## src/rtl/ifelse2_sweep_ctrl_if.sv

```systemverilog
// Host-side control/result bundle for the ifelse2 sweep controller.
// Latency: none (wires only).
// Backpressure: none; start/abort are single-cycle pulses, results are levels.
interface ifelse2_sweep_ctrl_if;
    logic        start;
    logic        abort;
    logic [15:0] exp_tt;
    logic        busy;
    logic        done;
    logic [15:0] tt;
    logic        mismatch;
    logic [4:0]  err_cnt;
    logic [3:0]  first_err;

    // Host / self-test controller side
    modport master (
        output start, abort, exp_tt,
        input  busy, done, tt, mismatch, err_cnt, first_err
    );

    // Sweep controller side
    modport slave (
        input  start, abort, exp_tt,
        output busy, done, tt, mismatch, err_cnt, first_err
    );
endinterface

```

## src/rtl/ifelse2_sweep_ctrl.sv

```systemverilog
// Walks {a,b,c,d} through all 16 vectors, samples y after SETTLE_CYCLES per vector, compares to exp_tt.
// Latency: 16*SETTLE_CYCLES cycles from accepted start to done.
// Backpressure: start ignored while busy; abort returns to IDLE on the next edge and wins over start.
module ifelse2_sweep_ctrl #(
    parameter int unsigned SETTLE_CYCLES = 1
) (
    input  logic                 clk,
    input  logic                 rst_n,
    ifelse2_sweep_ctrl_if.slave  host,
    input  logic                 y,
    output logic                 a,
    output logic                 b,
    output logic                 c,
    output logic                 d
);

    // Sample point of the settle counter; legal SETTLE_CYCLES is 1..15 so it fits 4 bits.
    localparam logic [3:0] LAST_CNT = 4'(SETTLE_CYCLES - 1);

    typedef enum logic [1:0] {
        IDLE  = 2'd0,
        SWEEP = 2'd1,
        DONE  = 2'd2
    } state_t;

    state_t      state, state_nxt;
    logic [3:0]  idx, idx_nxt;         // current vector, also the registered a..d drive
    logic [3:0]  cnt, cnt_nxt;         // settle counter
    logic [15:0] exp_q, exp_nxt;       // expected table latched at start
    logic [15:0] tt_q, tt_nxt;
    logic [4:0]  err_q, err_nxt;
    logic [3:0]  first_q, first_nxt;
    logic        mis_q, mis_nxt;
    logic        miss;
    logic        start_ok;
    logic [4:0]  err_inc;

    // Abort has priority, so a simultaneous start/abort never launches a sweep.
    assign start_ok = host.start && !host.abort;
    assign err_inc  = err_q + 5'd1;

    // State and datapath registers.
    always_ff @(posedge clk or negedge rst_n) begin
        if (!rst_n) begin
            state   <= IDLE;
            idx     <= '0;
            cnt     <= '0;
            exp_q   <= '0;
            tt_q    <= '0;
            err_q   <= '0;
            first_q <= '0;
            mis_q   <= 1'b0;
        end else begin
            state   <= state_nxt;
            idx     <= idx_nxt;
            cnt     <= cnt_nxt;
            exp_q   <= exp_nxt;
            tt_q    <= tt_nxt;
            err_q   <= err_nxt;
            first_q <= first_nxt;
            mis_q   <= mis_nxt;
        end
    end

    // Next-state and next-datapath decode; everything holds unless a branch updates it.
    always_comb begin
        state_nxt = state;
        idx_nxt   = idx;
        cnt_nxt   = cnt;
        exp_nxt   = exp_q;
        tt_nxt    = tt_q;
        err_nxt   = err_q;
        first_nxt = first_q;
        mis_nxt   = mis_q;
        miss      = 1'b0;

        case (state)
            IDLE, DONE: begin
                if (start_ok) begin
                    state_nxt = SWEEP;
                    exp_nxt   = host.exp_tt;
                    tt_nxt    = '0;
                    err_nxt   = '0;
                    first_nxt = '0;
                    mis_nxt   = 1'b0;
                    idx_nxt   = '0;
                    cnt_nxt   = '0;
                end
            end
            SWEEP: begin
                if (host.abort) begin
                    // Partial tt/err_cnt/first_err stay visible; mismatch is only meaningful at DONE.
                    state_nxt = IDLE;
                    idx_nxt   = '0;
                    cnt_nxt   = '0;
                end else if (cnt == LAST_CNT) begin
                    tt_nxt[idx] = y;
                    miss        = (y != exp_q[idx]);
                    if (miss) begin
                        err_nxt = err_inc;
                        if (err_q == 5'd0) begin
                            first_nxt = idx;
                        end
                    end
                    cnt_nxt = '0;
                    if (idx == 4'd15) begin
                        state_nxt = DONE;
                        idx_nxt   = '0;
                        mis_nxt   = (err_nxt != 5'd0);
                    end else begin
                        idx_nxt = idx + 4'd1;
                    end
                end else begin
                    cnt_nxt = cnt + 4'd1;
                end
            end
            default: begin
                state_nxt = IDLE;
                idx_nxt   = '0;
                cnt_nxt   = '0;
            end
        endcase
    end

    // idx is forced to 0 outside SWEEP, so it doubles as the a..d drive register.
    assign {a, b, c, d}   = idx;
    assign host.busy      = (state == SWEEP);
    assign host.done      = (state == DONE);
    assign host.tt        = tt_q;
    assign host.mismatch  = mis_q;
    assign host.err_cnt   = err_q;
    assign host.first_err = first_q;

endmodule

```

## src/flat_wrapper.sv

```systemverilog
// flat-port wrapper written by rule: the top's interface ports become plain ports
module ifelse2_sweep_ctrl_flat 
#(
    parameter int unsigned SETTLE_CYCLES = 1
)
  (clk, rst_n, y, a, b, c, d, host_start, host_abort, host_exp_tt, host_busy, host_done, host_tt, host_mismatch, host_err_cnt, host_first_err);
  ifelse2_sweep_ctrl_if host_i ();
  input  logic clk;
  input  logic rst_n;
  input  logic y;
  output logic a;
  output logic b;
  output logic c;
  output logic d;
  input wire logic [$bits(host_i.start)-1:0] host_start;
  input wire logic [$bits(host_i.abort)-1:0] host_abort;
  input wire logic [$bits(host_i.exp_tt)-1:0] host_exp_tt;
  output wire logic [$bits(host_i.busy)-1:0] host_busy;
  output wire logic [$bits(host_i.done)-1:0] host_done;
  output wire logic [$bits(host_i.tt)-1:0] host_tt;
  output wire logic [$bits(host_i.mismatch)-1:0] host_mismatch;
  output wire logic [$bits(host_i.err_cnt)-1:0] host_err_cnt;
  output wire logic [$bits(host_i.first_err)-1:0] host_first_err;
  assign host_i.start = host_start;
  assign host_i.abort = host_abort;
  assign host_i.exp_tt = host_exp_tt;
  assign host_busy = host_i.busy;
  assign host_done = host_i.done;
  assign host_tt = host_i.tt;
  assign host_mismatch = host_i.mismatch;
  assign host_err_cnt = host_i.err_cnt;
  assign host_first_err = host_i.first_err;
  ifelse2_sweep_ctrl #(.SETTLE_CYCLES(SETTLE_CYCLES)) u_core (.clk(clk), .rst_n(rst_n), .host(host_i), .y(y), .a(a), .b(b), .c(c), .d(d));
endmodule
```

## config.mk

```make
export PLATFORM = asap7
export DESIGN_NAME = ifelse2_sweep_ctrl_flat
export DESIGN_NICKNAME = d
export VERILOG_FILES = /design/src/rtl/ifelse2_sweep_ctrl_if.sv /design/src/rtl/ifelse2_sweep_ctrl.sv /design/src/flat_wrapper.sv
export SDC_FILE = /design/constraint.sdc
export NUM_CORES = 1
export LEC_CHECK = 0
export BUFFER_PORTS_ARGS = -buffer_cell BUFx2_ASAP7_75t_R
export CORE_MARGIN = 0.5
export CORE_UTILIZATION = 30
export CORNER = WC
export CTS_BUF_LIST = BUFx2_ASAP7_75t_R
export DETAILED_ROUTE_END_ITERATION = 6
export SLEW_MARGIN = 10
export SYNTH_ARGS = -nofsm -noshare
export SYNTH_HDL_FRONTEND = slang
export SYNTH_SLANG_ARGS = --single-unit
```

## constraint.sdc

```tcl
# times in ps, capacitances in fF
create_clock -name clk -period 562 [get_ports clk]
set_input_delay 140.5 -clock clk [delete_from_list [all_inputs] [get_ports clk]]
set_output_delay 140.5 -clock clk [all_outputs]
set_load 5 [all_outputs]
```

==> results list <==
* Run status: finished, final reports clean
- Depth of the worst register-to-register path: 8
* Clk buf depth: 2
- Area of the multi-input gates: between 15 and 20 um^2
* Routing usage on M3: 0.1271
- Seq cells post-synth: 52
* Total Negative Setup Slacks: 0 ps
* Total wire length: about 840 um
- Die Y-Extent: about 13 um
- Net total in the final layout: 421
- Synthesized area per cell: between 0.1 and 0.15 um^2
- The congestion estimate from routability-driven global placement came to 0.5309.
- The share of the Yosys chip area taken by registers is 0.4621.
- Summing all flip-flop and latch instances after layout gives roughly 20 um^2.
- Traced cell by cell, the critical path runs through BUFx6f, NAND2x1, OA211x2, OA33x2, AND3x2, OR3x1, OR3x1, OAI22x1.
* Number of filler cells placed in the layout: approximately 730
* Count of unique library cells instantiated by Yosys: 35
- Endpoint of the most critical register-to-register path: u_core.host.first_err[2]
* Reg-to-Reg Start: u_core.idx[1]
- Data arrives at the worst endpoint at 590 ps.
- Setup slack of the worst register-to-register path: around 35 ps
* Fin worst setup slack: about 35 ps
* Power Total: 289.6 uW
- Setup repair after global routing left no endpoint under its margin.
- Setup-failing EPs final: 0
- Clock latency on the worst-skew pair, taken at its later pin, is roughly 91 ps.
- Most common cell after layout, fill and taps aside: BUFx2
- The count of cells in the finished layout, fillers not included, comes to just under 500.
- Tightest Hold Check Type: input port to asynchronous set/reset pin
- Fin crit period: about 530 ps
- DRT antenna net count: 0
- Routed vias/inst: ~6.2
- Diode count: 0
- Max-cap violations in this run came to 0.
- On the final layout, the worst hold slack is approximately 57 ps.
- Number of cells produced by synthesis: 313
- Wire length of the first global-routing pass: approximately 1300 um
- Leakage power summed over all cells: 483.0 nW
- Count of clock tree sinks: 52
- CTS Root Cell: BUFx2
* Most frequent cell on the critical path: OR3x1
- Final hold vios: 0
- H-Tree Level Count: 2
* Clock-pin slew reported for the worst setup and hold paths after clock tree synthesis: ~75 ps
* Cell Rows: 44
- STA classifies the critical path endpoint as a flip-flop.
- Final max-slew violation count: 0
- 53 I/O pins were placed.
- Between clock sinks in the finished design, the worst skew comes to ~12 ps.
- The largest individual stage delay along the critical path comes from the cell DFFASRHQNx1.
* Global routing usage on M4: 0.01842
* Port Buf Inserts: between 50 and 60
- Detailed placement HPWL: roughly 640 um
- The library cells used most frequently in the layout, excluding fill and tap cells, are BUFx2, DFFASRHQNx1, TIEHIx1, INVx1, AO21x1.
- Starting DRT DRC Count: 80
- The number of global-route vias before repair came to between 2000 and 3000.
* Critical Path Max Stage Delay: 117 ps
- Pin count of the biggest net entering global routing: 32
* Post-synthesis to final-layout area growth: 16.71%
* Kind of start point of the critical path: flip-flop
- Of the available clock period, the critical path in the final layout requires 0.9370.
- Dividing total power by cell area gives a power density of 5816 mW/mm^2.
- Peak Freq: about 1.9 GHz
* Overflow left after global routing: 0
- The number of clock buffers added by TritonCTS is 5.
* Number of iterations in the first detailed-routing pass: 4
- Busiest layer in global routing: M2
* Crit Path Max Fanout: 20
- DIE AREA: between 150 and 200 um^2
- For this run, design rule violations remaining after detail routing come to 0.
- Worst vdd rail ir drop: ~1.2 mV
- The number of placed instances, taps included, is between 400 and 500.
- Of the cells placed in the final design, the portion with a size suffix greater than 1 is 0.2968.
* Required time of the critical path: around 630 ps
* Routed wire length per instance: about 1.7 um
- The final route contains slightly above 3000 vias.
* Worst-margin pin slew: 160.0 ps
- In the global route stage, M2 resource usage came out at 0.1485.
* Synthesis warning total: 1
* Normalized max-slew margin: 0.5000
* Setup WS pre-CTS: around 42 ps
* Floorplan Core Area: about 140 um^2
- TritonCTS built the clock tree.
- Worst Setup Path Type: flip-flop to flip-flop
- The die is between 10 and 15 um wide.
- Initial Util: 0.3023
* Post-synth design cell area: around 43 um^2
- In the global route stage, overall resource usage came out at 0.06400.
cells in the mapped netlist (all sizes together):
master,instances,share of area
AND2,17,0.035
AND3,10,0.021
AND4,4,0.0096
AND5,1,0.0027
AO21,41,0.084
AO221,1,0.0034
AO32,19,0.052
AO33,1,0.0034
AOI21,3,0.0082
BUF,32,0.067
DFFASRHQN,52,0.46
INV,46,0.049
NAND2,29,0.059
NOR2,13,0.027
OA21,3,0.0072
OA211,9,0.025
OA22,2,0.0068
OA33,2,0.0068
OAI21,4,0.011
OAI22,5,0.017
OR2,7,0.014
OR3,7,0.014
OR4,1,0.0027
OR5,1,0.0027
TIEHI,1,0.0010
XNOR2,1,0.0038
XOR2,1,0.0038
metrics by stage:
step	area, um^2	util
global placement	49.15	0.3482
CTS	49.78	0.3527
floorplan	44.89	-
global route	49.79	0.3528
detailed placement	49.15	0.3482
finish	49.79	0.3528
layer usage:
layer,part of all wire,wire length (um),up-vias
M1,-,-,1169
M3,0.50,422,142
M4,0.066,56,33
M2,0.41,342,1692
M5,0.027,23,0
M6,0,0,0
M7,0,0,-
where the power goes:
part / switching [mW] / total, mW / leakage (nW) / internal (mW)
combinational: 0.0874 / 0.152 / 371 / 0.0644
clock: 0.0276 / 0.0380 / 8.84 / 0.0104
sequential: 0.0127 / 0.0993 / 103 / 0.0865
cell families after synthesis:
group / synth area share
simple gates: 0.1883
compound gates: 0.2245
flops: 0.4621
buf+inv: 0.1165
other cells: 0.001025
xor+xnor: 0.007519
worst max path at each step:
stage                          from                       end  depth (start not counted)
finish                u_core.idx[1]  u_core.host.first_err[2]                          8
global route        u_core.state[1]                 host_busy                          3
CTS                 u_core.state[0]                 host_busy                          4
detailed placement    u_core.idx[1]  u_core.host.first_err[2]                          8
global placement      u_core.idx[1]  u_core.host.first_err[1]                          8
floorplan                host_abort         u_core.host.tt[0]                          9
registers in the layout, summed over array words and instances (netlist names):
name,flops
u_core.host.first_err,4
u_core.host.tt,16
u_core.host.err_cnt,5
u_core.state,2
u_core.exp_q,16
u_core.idx,4
u_core.host.mismatch,1
u_core.cnt,4
worst max-delay path: cells and delay by family, from the launching register on:
family / cells / cell delay (ps)
buffers and inverters: 1 / 50
AOI/OAI and AO/OA: 3 / 152
and+or+nand+nor: 4 / 177
DFF: 1 / 117
repair_timing:
| action | 4_1_cts | 5_1_grt |
|---|---|---|
| hold buffers | 0 | 0 |
| setup buffers | 0 | 0 |
| resized for setup | 0 | 1 |
| endpoints found under the setup margin | 0 | 1 |
cell type report:
cell class	count	area share
Clock buffer	6	0.008785
Clock inverter	2	0.003807
Inverter	46	0.04246
Multi-Input combinational cell	182	0.3602
Sequential cell	52	0.3959
Tap cell	88	0.05154
Tie cell	52	0.04568
Timing Repair Buffer	61	0.09165
No activity file was read; power rests on OpenSTA's default activity.
